**src/rtl/dmem_pkg.sv**
```systemverilog
// Shared types for the data-memory access arbiter.
// Size encodings, FSM states and the size-to-byte-count helper.
package dmem_pkg;

    localparam logic [1:0] SZ_BYTE = 2'b00;
    localparam logic [1:0] SZ_HALF = 2'b01;
    localparam logic [1:0] SZ_WORD = 2'b10;

    typedef enum logic [1:0] {
        S_IDLE,
        S_ISSUE,
        S_DRAIN,
        S_RESP
    } state_t;

    // 1x = word, 01 = half, 00 = byte
    function automatic logic [2:0] size_to_bytes(input logic [1:0] size);
        return size[1] ? 3'd4 : (size[0] ? 3'd2 : 3'd1);
    endfunction

endpackage

```
**src/rtl/dmem_access_arbiter_rr_arbiter2.sv**
```systemverilog
// Two-request round-robin grant: with both requesting, the port not served last wins.
// Ports: req (2), update strobe + served port index, gnt (one-hot or zero).
module rr_arbiter2 (
    input  logic       clk,
    input  logic       rst_n,
    input  logic [1:0] req,
    input  logic       update,
    input  logic       served,
    output logic [1:0] gnt
);

    // Resets to 1 so that port 0 wins the first contested grant
    logic last_q;

    always_ff @(posedge clk or negedge rst_n) begin
        if (!rst_n) begin
            last_q <= 1'b1;
        end else if (update) begin
            last_q <= served;
        end
    end

    always_comb begin
        gnt = 2'b00;
        unique case (req)
            2'b11:   gnt = last_q ? 2'b01 : 2'b10;
            2'b01:   gnt = 2'b01;
            2'b10:   gnt = 2'b10;
            default: gnt = 2'b00;
        endcase
    end

endmodule

```
**src/rtl/dmem_access_arbiter.sv**
```systemverilog
// Shares a byte-wide sync memory between the LSU (port 0) and debug loader (port 1).
// Ports: req/resp handshake per port; mem_en/we/addr/wdata/rdata to the byte array.
module dmem_access_arbiter
    import dmem_pkg::*;
#(
    parameter int ADDR_W = 16
) (
    input  logic              clk,
    input  logic              rst_n,
    input  logic              req0_valid,
    output logic              req0_ready,
    input  logic              req0_we,
    input  logic [1:0]        req0_size,
    input  logic [31:0]       req0_addr,
    input  logic [31:0]       req0_wdata,
    output logic              resp0_valid,
    output logic [31:0]       resp0_rdata,
    input  logic              req1_valid,
    output logic              req1_ready,
    input  logic              req1_we,
    input  logic [1:0]        req1_size,
    input  logic [31:0]       req1_addr,
    input  logic [31:0]       req1_wdata,
    output logic              resp1_valid,
    output logic [31:0]       resp1_rdata,
    output logic              mem_en,
    output logic              mem_we,
    output logic [ADDR_W-1:0] mem_addr,
    output logic [7:0]        mem_wdata,
    input  logic [7:0]        mem_rdata
);

    state_t            state_q;
    logic              port_q;
    logic              we_q;
    logic [2:0]        n_q;
    logic [1:0]        k_q;
    logic [ADDR_W-1:0] addr_q;
    logic [31:0]       wdata_q;
    logic [31:0]       rbuf_q;

    logic [1:0]  gnt;
    logic        sel;
    logic        idle;
    logic        accept;
    logic        g_we;
    logic [1:0]  g_size;
    logic [31:0] g_addr;
    logic [31:0] g_wdata;
    logic [1:0]  k_nxt;
    logic [1:0]  k_prev;
    logic        last;
    logic [31:0] rd_prev;
    logic [31:0] rd_cur;
    logic        unused_hi;

    rr_arbiter2 u_rr (
        .clk    (clk),
        .rst_n  (rst_n),
        .req    ({req1_valid, req0_valid}),
        .update (state_q == S_RESP),
        .served (port_q),
        .gnt    (gnt)
    );

    assign idle = (state_q == S_IDLE);
    // Gated by rst_n so ready reads 0 while reset is held
    assign req0_ready = rst_n & idle & gnt[0];
    assign req1_ready = rst_n & idle & gnt[1];
    assign accept = req0_ready | req1_ready;

    assign sel     = gnt[1];
    assign g_we    = sel ? req1_we    : req0_we;
    assign g_size  = sel ? req1_size  : req0_size;
    assign g_addr  = sel ? req1_addr  : req0_addr;
    assign g_wdata = sel ? req1_wdata : req0_wdata;

    assign k_nxt  = k_q + 2'd1;
    assign k_prev = k_q - 2'd1;
    assign last   = ({1'b0, k_q} == n_q - 3'd1);

    // Read data lags its issue by one cycle, so ISSUE captures byte k-1
    assign rd_prev = 32'(mem_rdata) << {k_prev, 3'b000};
    assign rd_cur  = 32'(mem_rdata) << {k_q, 3'b000};

    assign unused_hi = ^{req0_addr[31:ADDR_W], req1_addr[31:ADDR_W]};

    always_ff @(posedge clk or negedge rst_n) begin
        if (!rst_n) begin
            state_q     <= S_IDLE;
            port_q      <= 1'b0;
            we_q        <= 1'b0;
            n_q         <= 3'd1;
            k_q         <= 2'd0;
            addr_q      <= '0;
            wdata_q     <= '0;
            rbuf_q      <= '0;
            mem_en      <= 1'b0;
            mem_we      <= 1'b0;
            mem_addr    <= '0;
            mem_wdata   <= '0;
            resp0_valid <= 1'b0;
            resp1_valid <= 1'b0;
            resp0_rdata <= '0;
            resp1_rdata <= '0;
        end else begin
            unique case (state_q)
                S_IDLE: begin
                    if (accept) begin
                        port_q    <= sel;
                        we_q      <= g_we;
                        n_q       <= size_to_bytes(g_size);
                        k_q       <= 2'd0;
                        addr_q    <= g_addr[ADDR_W-1:0];
                        wdata_q   <= g_wdata;
                        rbuf_q    <= '0;
                        mem_en    <= 1'b1;
                        mem_we    <= g_we;
                        mem_addr  <= g_addr[ADDR_W-1:0];
                        mem_wdata <= g_wdata[7:0];
                        state_q   <= S_ISSUE;
                    end
                end
                S_ISSUE: begin
                    if (!we_q && k_q != 2'd0) begin
                        rbuf_q <= rbuf_q | rd_prev;
                    end
                    if (last) begin
                        mem_en <= 1'b0;
                        mem_we <= 1'b0;
                        if (we_q) begin
                            if (port_q) begin
                                resp1_valid <= 1'b1;
                                resp1_rdata <= '0;
                            end else begin
                                resp0_valid <= 1'b1;
                                resp0_rdata <= '0;
                            end
                            state_q <= S_RESP;
                        end else begin
                            state_q <= S_DRAIN;
                        end
                    end else begin
                        k_q       <= k_nxt;
                        mem_addr  <= addr_q + ADDR_W'(k_nxt);
                        mem_wdata <= 8'(wdata_q >> {k_nxt, 3'b000});
                    end
                end
                S_DRAIN: begin
                    if (port_q) begin
                        resp1_valid <= 1'b1;
                        resp1_rdata <= rbuf_q | rd_cur;
                    end else begin
                        resp0_valid <= 1'b1;
                        resp0_rdata <= rbuf_q | rd_cur;
                    end
                    state_q <= S_RESP;
                end
                S_RESP: begin
                    resp0_valid <= 1'b0;
                    resp1_valid <= 1'b0;
                    state_q     <= S_IDLE;
                end
                default: state_q <= S_IDLE;
            endcase
        end
    end

endmodule

```
**config.mk**
```make
export PLATFORM = ihp-sg13g2
export DESIGN_NAME = dmem_access_arbiter
export DESIGN_NICKNAME = d
export VERILOG_FILES = /design/src/rtl/dmem_pkg.sv /design/src/rtl/dmem_access_arbiter_rr_arbiter2.sv /design/src/rtl/dmem_access_arbiter.sv
export SDC_FILE = /design/constraint.sdc
export NUM_CORES = 1
export LEC_CHECK = 0
export ABC_AREA = 0
export CELL_PAD_IN_SITES_DETAIL_PLACEMENT = 1
export CELL_PAD_IN_SITES_GLOBAL_PLACEMENT = 2
export CORE_ASPECT_RATIO = 0.5
export CORE_MARGIN = 20
export CORE_UTILIZATION = 41
export CTS_CLUSTER_DIAMETER = 50
export DETAILED_ROUTE_END_ITERATION = 7
export DONT_BUFFER_PORTS = 1
export PLACE_DENSITY_LB_ADDON = 0.1
export SYNTH_ARGS = -nofsm -noshare
export SYNTH_HDL_FRONTEND = slang
export SYNTH_SLANG_ARGS = --single-unit
```
**constraint.sdc**
```tcl
create_clock -name clk -period 1.65 [get_ports clk]
set_input_delay 0.165 -clock clk [delete_from_list [all_inputs] [get_ports clk]]
set_output_delay 0.165 -clock clk [all_outputs]
set_load 0.02 [all_outputs]
```
After elaboration in Yosys (flattened, before gate mapping)
Index checks and enable logic that the tools add are counted.
- register bits after elaboration: 182
- bits of input ports: 146
- output and inout bits: 94
- word-level logic and storage cells: 108
- add/subtract/negate cells: 4
- equality and inequality tests: 16
- shifts and indexed selects: 3
- multiplexer cells: 47
- bitwise operators: 6
- reduce and logical (&&, ||, !) cells: 15
- operators by type and width (cell ; number):
    two-way mux 32 bit ; 11
    case mux 32 bit (2 select lines) ; 3
    bitwise OR 32 bit ; 2
    left shift 8 x 5 -> 32 bit ; 2
    two-way mux 16 bit ; 3
    case mux 16 bit (2 select lines) ; 1
    >> shifter 32 x 5 -> 8 bit ; 1
    adder 16 x 2 -> 16 bit ; 1
    two-way mux 8 bit ; 2
    != test 2 bit, second input constant ; 8
    case mux 8 bit (2 select lines) ; 1
    two-way mux 2 bit ; 7
    AND reduction 3 bit ; 4
    two-way mux 1 bit ; 11
    AND reduction 5 bit ; 2
    == test 2 bit, second input constant ; 4
    case mux 2 bit (4 select lines) ; 1
    case mux 1 bit (3 select lines) ; 2
    case mux 2 bit (3 select lines) ; 1
    nonzero test 2 bit ; 3
    == test 2 x 1 -> 1 bit, second input constant ; 2
    case mux 1 bit (2 select lines) ; 2
    case mux 2 bit (2 select lines) ; 1
    AND reduction 2 bit ; 2
    12 further kinds ; 14

Logic depth before layout (Yosys ltp)
Gate-level depths: netlist (run 1).
- word-level depth: 6
- gate-level depth with buffers: 9
- mapped depth without buffers: 5

Modules after synthesis
A second synthesis (run 1) with hierarchy kept.
- cells, all modules: 928
- area total of the unflattened synthesis: 16209.8 um2
- modules (own cells, without submodules) (module ; times used ; cells an instance ; area an instance (um2) ; seq. area each (um2)):
    dmem_access_arbiter ; 1 ; 921 ; 16111.8 ; 8867.0
    rr_arbiter2 ; 1 ; 7 ; 98.0 ; 49.0

Least setup slack after synthesis (run 1)
Ideal clock, no wire load.
- kind: register to register
- start: register u_rr.last_q
- end: register port_q
- library setup time: 122 ps
- arrival: 1194 ps
- data required time: 1528 ps
- setup slack: 334 ps
- stages on the path, launching flop included: 9
- path buffers: 4
- clock period less this slack: 1316 ps
- cells stage by stage: dfrbpq_1 nand2b_1 buf_2 nand2_1 buf_4 buf_4 buf_4 nor4_1 a21o_1
- longest elaborated chain between the ends: 5
- elaborated cells between the ends (all ways): 6
- classes of those cells: mux: 2; bitwise: 3; reduce/logical: 1
- ends and longest elaborated chain (what ; line ; RTL):
    start, declared ; dmem_access_arbiter_rr_arbiter2.sv:13 ; logic last_q;
    start signal, assigned ; dmem_access_arbiter_rr_arbiter2.sv:19 ; last_q <= served;
    two-way mux 2 bit ; dmem_access_arbiter_rr_arbiter2.sv:26 ; 2'b11: gnt = last_q ? 2'b01 : 2'b10;
    case mux 2 bit (3 select lines) ; dmem_access_arbiter_rr_arbiter2.sv:25 ; unique case (req)
    AND 1 bit ; dmem_access_arbiter.sv:69 ; assign req1_ready = rst_n & idle & gnt[1];
    via req1_ready ; dmem_access_arbiter.sv:19 ; output logic req1_ready,
    bitwise OR 1 bit ; dmem_access_arbiter.sv:70 ; assign accept = req0_ready | req1_ready;
    AND reduction 2 bit (no source line) ; -- ;
    end signal, assigned ; dmem_access_arbiter.sv:110 ; port_q <= sel;
    end, declared ; dmem_access_arbiter.sv:34 ; logic port_q;
The timed path passes the listed nets, and every way through them passes these cells.
A chain may end at the register's enable or synchronous reset.

Final worst setup path (run 1)
- start: register k_q[1]
- end: register resp0_rdata[13]
- longest elaborated chain between the ends: 4
- elaborated cells between the ends (all ways): 7
- classes of those cells: eq/ne: 2; shift: 1; mux: 2; bitwise: 1; reduce/logical: 1
- ends and longest elaborated chain (what ; line ; RTL):
    start, declared ; dmem_access_arbiter.sv:37 ; logic [1:0] k_q;
    start signal, assigned ; dmem_access_arbiter.sv:144 ; k_q <= k_nxt;
    left shift 8 x 5 -> 32 bit ; dmem_access_arbiter.sv:84 ; assign rd_cur = 32'(mem_rdata) << {k_q, 3'b000};
    bitwise OR 32 bit ; dmem_access_arbiter.sv:155 ; resp0_rdata <= rbuf_q | rd_cur;
    two-way mux 32 bit ; dmem_access_arbiter.sv:150 ; if (port_q) begin
    case mux 32 bit (2 select lines) ; dmem_access_arbiter.sv:107 ; unique case (state_q)
    end signal, assigned ; dmem_access_arbiter.sv:155 ;
    end, declared ; dmem_access_arbiter.sv:17 ; output logic [31:0] resp0_rdata,
Several ways; a longest one is shown, not always the timed one. The select of a mux whose other input is x is not followed.

==> flow_summary.yaml, run 1 <==
finish:
  fin_util_pct: 48.64
  layout_common_cells: "182 x dfrbpq_1, 139 x a21oi_1, 113 x nor2_1"
  multi_input_area_mm2: 0.007109
  num-nets-final: 1193
  final_common_cell: "dfrbpq_1"
  nFillCells: 2542
  regArea_mm2: 0.008916
  diodes: 0
  drive_gt1_share_pct: 7.867
  area_growth_pct: 14.90
sta:
  finalCriticalPeriod_ns: 1.533
  slew_headroom_pct: 82.73
  hold_viol: 16
  skew_ns: 0.009158
  clock.fmax_mhz: 652.1
  rsz0062_at_grt: "no"
  setup_viol: 0
  slew_viol_final: 0
  post-route-period-util_pct: 92.93
  drv_fanout: 1
  hold_slack_ns: -0.01375
  worst_slew_pin_slew_ns: 0.4331
  timing.setup.tns_ns: 0
detailed_routing:
  drt_wl_total_um: 40250
  drtIter0Drc: 306
  drt-vias-per-instance: 6.795
  wl_metal4_um: 483
  num_vias: 7169
  routed.top_layer: "Metal4"
  ant_nets: 0
  drt_pre_antenna_iters: 4
  routed-wl-metal3_um: 18290
  drc: 0
  wl_metal2_um: 21480
  wl_per_cell_um: 38.15
synth:
  syn_nets: 1101
  synth_cells: 955
  synth_area_mm2: 0.01702
  syn_avg_cell_area_um2: 17.82
  synth_flop_cell: "dfrbpq_1"
  ys_ff_latch: 182
  synth-seq-area-share_pct: 52.38
  synth_cell_type_count: 35
  yosys_warnings: 1
floorplan:
  die_area_mm2: 0.06040
  tap_cells: 0
  rows: 37
  die_x_um: 328.1
  die_y_um: 184.1
  top_level_ports: 240
  initial_core_util_pct: 42.33
  core_area_mm2: 0.04021
global_routing:
  antenna_found_initial: 0
  grt_max_degree: 186
  grt_overflow: 0
  grt_pass1_vias: 7783
  grt_first_pass_wirelength_um: 59950
  grt_usage_pct: 8.744
cts:
  clockBufferDepth: 3
  clk_latency_ns: 0.29
  clkSinkCount: 182
  tritoncts: "built"
  cts_made_buffers: 49
  clk_pin_slew_ns: 0.02
  postCtsSetupBuffers: 0
  h-tree-depth: 5
  cts-root-buf: "buf_16"
worst_setup_path:
  cp-start-kind: "flip-flop"
  cpPeakStageDelay_ns: 0.30
  critPathMaxFanout: 8
  r2r_cells: 8
  arrival_ns: 1.70
  cp_slowest_cell: "dfrbpq_1"
  crit_path_end_kind: "flip-flop"
  critPathKind: "reg2reg"
  required_ns: 1.82
  regToRegEndpoint: "resp0_rdata[13]"
  worstPathCellList: "nand3b_1, o21ai_1, a22oi_1, nor3_1, buf_2, buf_2, buf_1, o21ai_1"
  r2r_setup_slack_ns: 0.12
  r2r-start: "k_q[1]"
status:
  status: "complete, but fails checks"
  violations: "negative hold slack, max-fanout violations"
place:
  hpwl_um: 30080
  port_buffers: 0
  routabilityCongestion: 0.5412
power:
  power_density_mw_per_mm2: 1064
  peakVddDrop_v: 0.01257
  leakage_nw: 1354
flow_run:
  maxCapViolCount: 0
worst_hold_path:
  hp-class: "in2async"
==> worst max-delay path: cells and delay by family (launching register included) <==
kind | cells | cell delay, ns
AO/OA/AOI/OAI | 3 | 0.38
buffers and inverters | 3 | 0.47
flip-flops | 1 | 0.30
AND/OR/NAND/NOR | 2 | 0.26
==> synth_stat cells (all sizes together) (6+ instances only) <==
master / n / area share, %
inv: 27 / 0.88
a21o: 15 / 1.1
nand2: 81 / 3.5
nand2b: 7 / 0.37
nor2: 114 / 4.9
and2: 13 / 0.69
and4: 6 / 0.51
dfrbpq: 182 / 52
mux2: 98 / 10
o21ai: 104 / 5.5
a221oi: 11 / 0.94
mux4: 8 / 1.8
nand4: 6 / 0.38
a21oi: 140 / 7.5
and3: 9 / 0.67
nor4: 11 / 0.90
buf: 83 / 5.0
nand3: 15 / 0.80
==> state kept, by name (all words and copies together), names as in the netlist <==
register,flops
mem_en,1
mem_we,1
rbuf_q,32
mem_wdata,8
n_q,3
resp0_valid,1
wdata_q,32
resp1_rdata,32
resp1_valid,1
resp0_rdata,32
we_q,1
k_q,2
addr_q,16
mem_addr,16
u_rr.last_q,1
port_q,1
state_q,2
==> logic make-up after synthesis <==
family	synth area share (%)
AND/OR/NAND/NOR	13.67
XOR/XNOR	0.5117
flip-flops	52.38
AO/OA/AOI/OAI	15.29
buffers and inverters	5.916
multiplexers	12.24
==> metrics by stage <==
stage | hold slack (ns) | std cells | instance area (um2) | setup WS, ns | total power [mW]
6_report | -0.01375 | 1055 | 19560 | 0.1166 | 20.82
3_5_place_dp | 0.2655 | 988 | 17130 | 0.03424 | 14.94
3_3_place_gp | 0.2635 | 988 | 17130 | 0.1061 | 14.76
5_1_grt | 0.03226 | 1055 | 19560 | 0.001442 | 21.86
4_1_cts | 0.01457 | 1055 | 19540 | 0.06656 | 21.00
2_1_floorplan | 0.2544 | 955 | 17020 | 0.3343 | 13.37
==> worst max-delay path by stage <==
| stage | startpoint | end | slack, ns | cells after the start |
|---|---|---|---|---|
| 6_report | k_q[1] | resp0_rdata[13] | 0.12 | 8 |
| 5_1_grt | k_q[1] | resp0_rdata[10] | 0.001 | 8 |
| 4_1_cts | u_rr.last_q | req1_ready | 0.07 | 5 |
| 3_5_place_dp | rst_n | rbuf_q[17] | 0.03 | 6 |
| 3_3_place_gp | rst_n | rbuf_q[18] | 0.11 | 6 |
| 2_1_floorplan | u_rr.last_q | port_q | 0.33 | 8 |
==> power by group <==
group          switching [mW]  internal [mW]
logic                    2.54           2.28
clock network            1.68           4.32
registers                1.51           8.49
total                    5.73           15.1
==> layer usage <==
layer	vias to the layer above	track usage (%)
Metal4	0	0
Metal1	3683	-
Metal5	-	0
Metal3	57	14.46
Metal2	3429	21.26
==> layout make-up <==
class | instances | area share [%]
clock buffer | 49 | 11.36
clock inverter | 10 | 0.2783
inverter | 27 | 0.7700
multi-input combinational | 663 | 36.35
sequential | 182 | 45.59
timing repair buffer | 124 | 5.650
==> what timing repair did <==
item	4_1_cts	5_1_grt
endpoints found under the setup margin	0	23
resized for setup	0	4
hold endpoints to repair	23	0
hold buffers	8	0
(Power assumes the default switching activity.)
==> run 2: changes to the inputs <==
--- a/config.mk
+++ b/config.mk
@@ -6,10 +6,11 @@
 export NUM_CORES = 1
 export LEC_CHECK = 0
 export ABC_AREA = 0
+export ABC_CLOCK_PERIOD_IN_PS = 1650
 export CELL_PAD_IN_SITES_DETAIL_PLACEMENT = 1
 export CELL_PAD_IN_SITES_GLOBAL_PLACEMENT = 2
 export CORE_ASPECT_RATIO = 0.5
-export CORE_MARGIN = 20
+export CORE_MARGIN = 22
 export CORE_UTILIZATION = 41
 export CTS_CLUSTER_DIAMETER = 50
 export DETAILED_ROUTE_END_ITERATION = 7
==> flow_summary.yaml, run 2 (synthesized netlist as in run 1, its figures left out) <==
sta:
  drv_fanout: 1
  skew_ns: 0.01245
  hold_slack_ns: -0.01101
  post-route-period-util_pct: 92.36
  rsz0062_at_grt: "no"
  setup_viol: 0
  hold_viol: 3
  worst_slew_pin_slew_ns: 0.4922
  slew_viol_final: 0
  slew_headroom_pct: 80.37
  finalCriticalPeriod_ns: 1.524
  timing.setup.tns_ns: 0
  clock.fmax_mhz: 656.2
place:
  hpwl_um: 29760
  port_buffers: 0
  routabilityCongestion: 0.5434
floorplan:
  die_area_mm2: 0.06247
  die_x_um: 332.1
  core_area_mm2: 0.04028
  rows: 37
  initial_core_util_pct: 42.26
  die_y_um: 188.1
  top_level_ports: 240
  tap_cells: 0
global_routing:
  grt_usage_pct: 8.281
  grt_first_pass_wirelength_um: 59360
  grt_pass1_vias: 7839
  antenna_found_initial: 0
  grt_max_degree: 186
  grt_overflow: 0
cts:
  cts_made_buffers: 49
  clkSinkCount: 182
  cts-root-buf: "buf_16"
  tritoncts: "built"
  clk_latency_ns: 0.30
  h-tree-depth: 5
  postCtsSetupBuffers: 0
  clk_pin_slew_ns: 0.02
  clockBufferDepth: 3
finish:
  num-nets-final: 1192
  area_growth_pct: 15.41
  final_common_cell: "dfrbpq_1"
  drive_gt1_share_pct: 7.875
  diodes: 0
  layout_common_cells: "182 x dfrbpq_1, 139 x a21oi_1, 113 x nor2_1"
worst_setup_path:
  critPathKind: "reg2reg"
  arrival_ns: 1.70
  required_ns: 1.82
  crit_buf_inv: 1
  worstPathCellList: "o21ai_1, a221oi_1, buf_2, nand3_1, a221oi_1, a21o_1"
  critPathMaxFanout: 7
  crit_path_end_kind: "flip-flop"
  crit_top_cell: "a221oi_1"
  cp_slowest_cell: "a221oi_1"
  critPathTopFamily: "compound AO/OA/AOI/OAI gates"
  cpPeakStageDelay_ns: 0.43
  cp-start-kind: "flip-flop"
detailed_routing:
  drc: 0
  drt-vias-per-instance: 6.811
  wl_per_cell_um: 37.91
  wl_metal2_um: 21570
  routed-wl-metal3_um: 18200
  drt_pre_antenna_iters: 4
  ant_nets: 0
  num_vias: 7179
  wl_metal4_um: 196
  drtIter0Drc: 307
  drt_wl_total_um: 39960
power:
  power_density_mw_per_mm2: 1060
  leakage_nw: 1361
  peakVddDrop_v: 0.02645
flow_run:
  maxCapViolCount: 0
status:
  status: "complete, but fails checks"
  violations: "negative hold slack, max-fanout violations"
worst_hold_path:
  hp-class: "in2async"
==> run 2: worst paths after layout <==
path	startpoint	depth (start not counted)	to	slack [ns]
hold reg to reg	rbuf_q[25]	1	rbuf_q[25]	0.27
setup reg to reg	k_q[0]	6	mem_addr[12]	0.13
min in group clk	req0_valid	2	port_q	0.08
setup / recovery	k_q[0]	6	mem_addr[12]	0.13
hold / removal	rst_n	0	mem_addr[7]	-0.01
max in group asynchronous	rst_n	0	resp1_rdata[20]	1.38
==> run 2: what timing repair did <==
| action | 4_1_cts | 5_1_grt |
|---|---|---|
| setup endpoints to repair | 0 | 21 |
| gates resized for setup | 0 | 1 |
| endpoints found under the hold margin | 24 | 0 |
| hold buffers | 8 | 0 |
==> run 2: area by class of cell <==
cell class                 instances  area (um2)
clock buffer                      49        2223
clock inverter                    10       54.43
timing repair buffer             123        1192
fill                            2525       20640
sequential                       182        8916
inverter                          27       150.6
multi-input combinational        663        7109
==> run 2: report_power, final <==
group	internal, mW	switching (mW)	total [mW]
Clock	4.32	1.68	6.00
Combinational	2.31	2.53	4.84
Sequential	8.48	1.51	10.0
==> run 2: stage by stage <==
step                      area [um2]  setup WS [ns]  std cells  util (%)  total power, mW
after global placement         17230         0.1064        987     42.77            14.82
after global routing           19640       0.004008       1054     48.77            21.89
final                          19640         0.1260       1054     48.77            20.83
after detailed placement       17230         0.1054        987     42.77            14.96
after CTS                      19630        0.09089       1054     48.74            21.03
after floorplan                17020         0.3343        955         -            13.37
==> run 2: worst register-to-register path, stage by stage, from the launching register on <==
cell      delay [ns]
dfrbpq_1        0.26
o21ai_1         0.14
a221oi_1        0.43
buf_2           0.21
nand3_1         0.09
a221oi_1        0.17
a21o_1          0.11
==> run 2: routing by layer <==
layer	up-vias	global-route usage (%)	share of wire (%)
Metal1	3668	-	-
Metal2	3469	20.19	54
Metal3	42	13.62	46
Metal4	0	0	0.49
Metal5	-	0	0
==> run 3: changes to the inputs <==
--- a/config.mk
+++ b/config.mk
@@ -15,7 +15,7 @@
 export CTS_CLUSTER_DIAMETER = 50
 export DETAILED_ROUTE_END_ITERATION = 7
 export DONT_BUFFER_PORTS = 1
-export PLACE_DENSITY_LB_ADDON = 0.1
+export PLACE_DENSITY = 0.9
 export SYNTH_ARGS = -nofsm -noshare
 export SYNTH_HDL_FRONTEND = slang
 export SYNTH_SLANG_ARGS = --single-unit
==> flow_summary.yaml, run 3 (synthesized netlist as in run 1, its figures left out) <==
status:
  status: "complete, but fails checks"
  violations: "negative hold slack, max-fanout violations"
worst_setup_path:
  worstPathCellList: "inv_2, nor2_1, a22oi_1, nor3_2, buf_4, buf_2, buf_1, o21ai_1"
  critPathKind: "reg2reg"
  required_ns: 1.80
  cp-start-kind: "flip-flop"
  cp_slowest_cell: "dfrbpq_1"
  crit_path_end_kind: "flip-flop"
  cpPeakStageDelay_ns: 0.26
  arrival_ns: 1.66
  critPathMaxFanout: 8
sta:
  slew_headroom_pct: 81.97
  rsz0062_at_grt: "no"
  clock.fmax_mhz: 662.5
  setup_viol: 0
  skew_ns: 0.005710
  post-route-period-util_pct: 91.48
  slew_viol_final: 0
  worst_slew_pin_slew_ns: 0.4522
  finalCriticalPeriod_ns: 1.509
  hold_viol: 2
  drv_fanout: 1
  hold_slack_ns: -0.005159
  fin_ws_ns: 0.1405
cts:
  clk_pin_slew_ns: 0.02
  h-tree-depth: 5
  postCtsSetupBuffers: 0
  clk_latency_ns: 0.29
  cts-root-buf: "buf_16"
  cts_made_buffers: 49
  tritoncts: "built"
  clkSinkCount: 182
  clockBufferDepth: 3
detailed_routing:
  drc: 0
  ant_nets: 0
  wl_metal2_um: 24890
  drt-vias-per-instance: 7.157
  routed-wl-metal3_um: 15600
  wl_metal4_um: 652
  drt_wl_total_um: 41140
  drt_pre_antenna_iters: 4
  drtIter0Drc: 473
  num_vias: 7429
  wl_per_cell_um: 39.63
finish:
  fin_util_pct: 48.19
  final_common_cell: "dfrbpq_1"
  num-nets-final: 1176
  area_growth_pct: 14.04
  diodes: 0
  fin_area_mm2: 0.01941
  nFillCells: 2565
  drive_gt1_share_pct: 7.996
  layout_common_cells: "181 x dfrbpq_1, 139 x a21oi_1, 113 x nor2_1"
floorplan:
  die_x_um: 332.1
  die_y_um: 188.1
  initial_core_util_pct: 42.26
  rows: 37
  top_level_ports: 240
  core_area_mm2: 0.04028
  tap_cells: 0
  die_area_mm2: 0.06247
global_routing:
  grt_max_degree: 186
  grt.busiest_layer: "Metal2"
  antenna_found_initial: 0
  use_metal4_pct: 0.04780
  grt_overflow: 0
  grt_pass1_vias: 7909
  grt_usage_pct: 8.500
  grt_first_pass_wirelength_um: 61750
  use_metal2_pct: 23.59
  grtUsagemetal3_pct: 11.70
power:
  p_int_mw: 15.02
  power_frac_clock_pct: 28.7
  switching_share_pct: 27.93
  p_switching_mw: 5.820
  sequentialPowerShare_pct: 48.2
  power_density_mw_per_mm2: 1074
  p_total_mw: 20.84
  leakage_nw: 1358
  pwr-share-comb_pct: 23.1
  peakVddDrop_v: 0.009179
place:
  dpl_cell_area_mm2: 0.01699
  routabilityCongestion: 0.5082
  hpwl_um: 30230
  port_buffers: 0
  place_ws_ns: -0.003819
flow_run:
  maxCapViolCount: 0
worst_hold_path:
  hp-class: "in2async"
-- run 3: changes by cell type in the layout (fill, tap and decap cells not counted), moves of 2 or more --
cell,before,now
buf_4,3,5
buf_2,11,13
nand2b_2,0,2
buf_1,91,79
nand2b_1,7,5
buf_8,9,3
-- run 3: layout make-up --
class | instances | area (um2) | share of cell area (%)
Timing Repair Buffer | 107 | 948.9 | 4.889
Clock inverter | 10 | 54.43 | 0.2804
Multi-Input combinational cell | 663 | 7116 | 36.66
Sequential cell | 182 | 8918 | 45.94
Inverter | 27 | 150.6 | 0.7758
Clock buffer | 49 | 2223 | 11.45
-- run 3: path summary, 6_finish.rpt --
path | from | end | slack, ns | cells past startpoint
worst max register to register | k_q[0] | resp0_rdata[16] | 0.14 | 8
max in group asynchronous | rst_n | resp1_rdata[18] | 1.42 | 0
min in group clk | mem_rdata[5] | rbuf_q[5] | 0.02 | 2
worst min register to register | rbuf_q[29] | rbuf_q[29] | 0.27 | 1
worst max-delay path | k_q[0] | resp0_rdata[16] | 0.14 | 8
worst min-delay path | rst_n | mem_addr[8] | -0.005 | 0
-- run 3: power by group through the flow --
stage,clock [mW],combinational (mW),sequential [mW]
global route,6.21,5.34,10.3
finish,5.98,4.81,10.0
detailed placement,0,4.69,10.2
CTS,6.02,4.81,10.1
floorplan,0,3.79,9.58
global placement,0,4.48,10.1
-- run 3: stage by stage --
step	setup TNS, ns	hold slack [ns]	instances
after global placement	0	0.2635	970
after detailed placement	-0.003819	0.2659	972
after global routing	0	0.005301	1038
after CTS	0	0.001665	1038
final	0	-0.005159	1038
after floorplan	0	0.2544	955
-- run 3: routing by layer --
layer | vias up | part of all wire, %
Metal4 | 0 | 1.6
Metal2 | 3663 | 61
Metal5 | - | 0
Metal3 | 117 | 38
Metal1 | 3649 | -
-- run 3: what timing repair did --
action | 4_1_cts | 5_1_grt
hold buffers | 7 | 0
hold endpoints to repair | 20 | 0
endpoints found under the setup margin | 1 | 37
gates cloned | 0 | 0
gates resized for setup | 1 | 6
-- run 3: critical path, delay by kind of cell, from the launching register on --
family | cells | cell delay [ns]
and+or+nand+nor | 2 | 0.29
buffers and inverters | 4 | 0.55
DFF | 1 | 0.26
AOI/OAI and AO/OA | 2 | 0.26
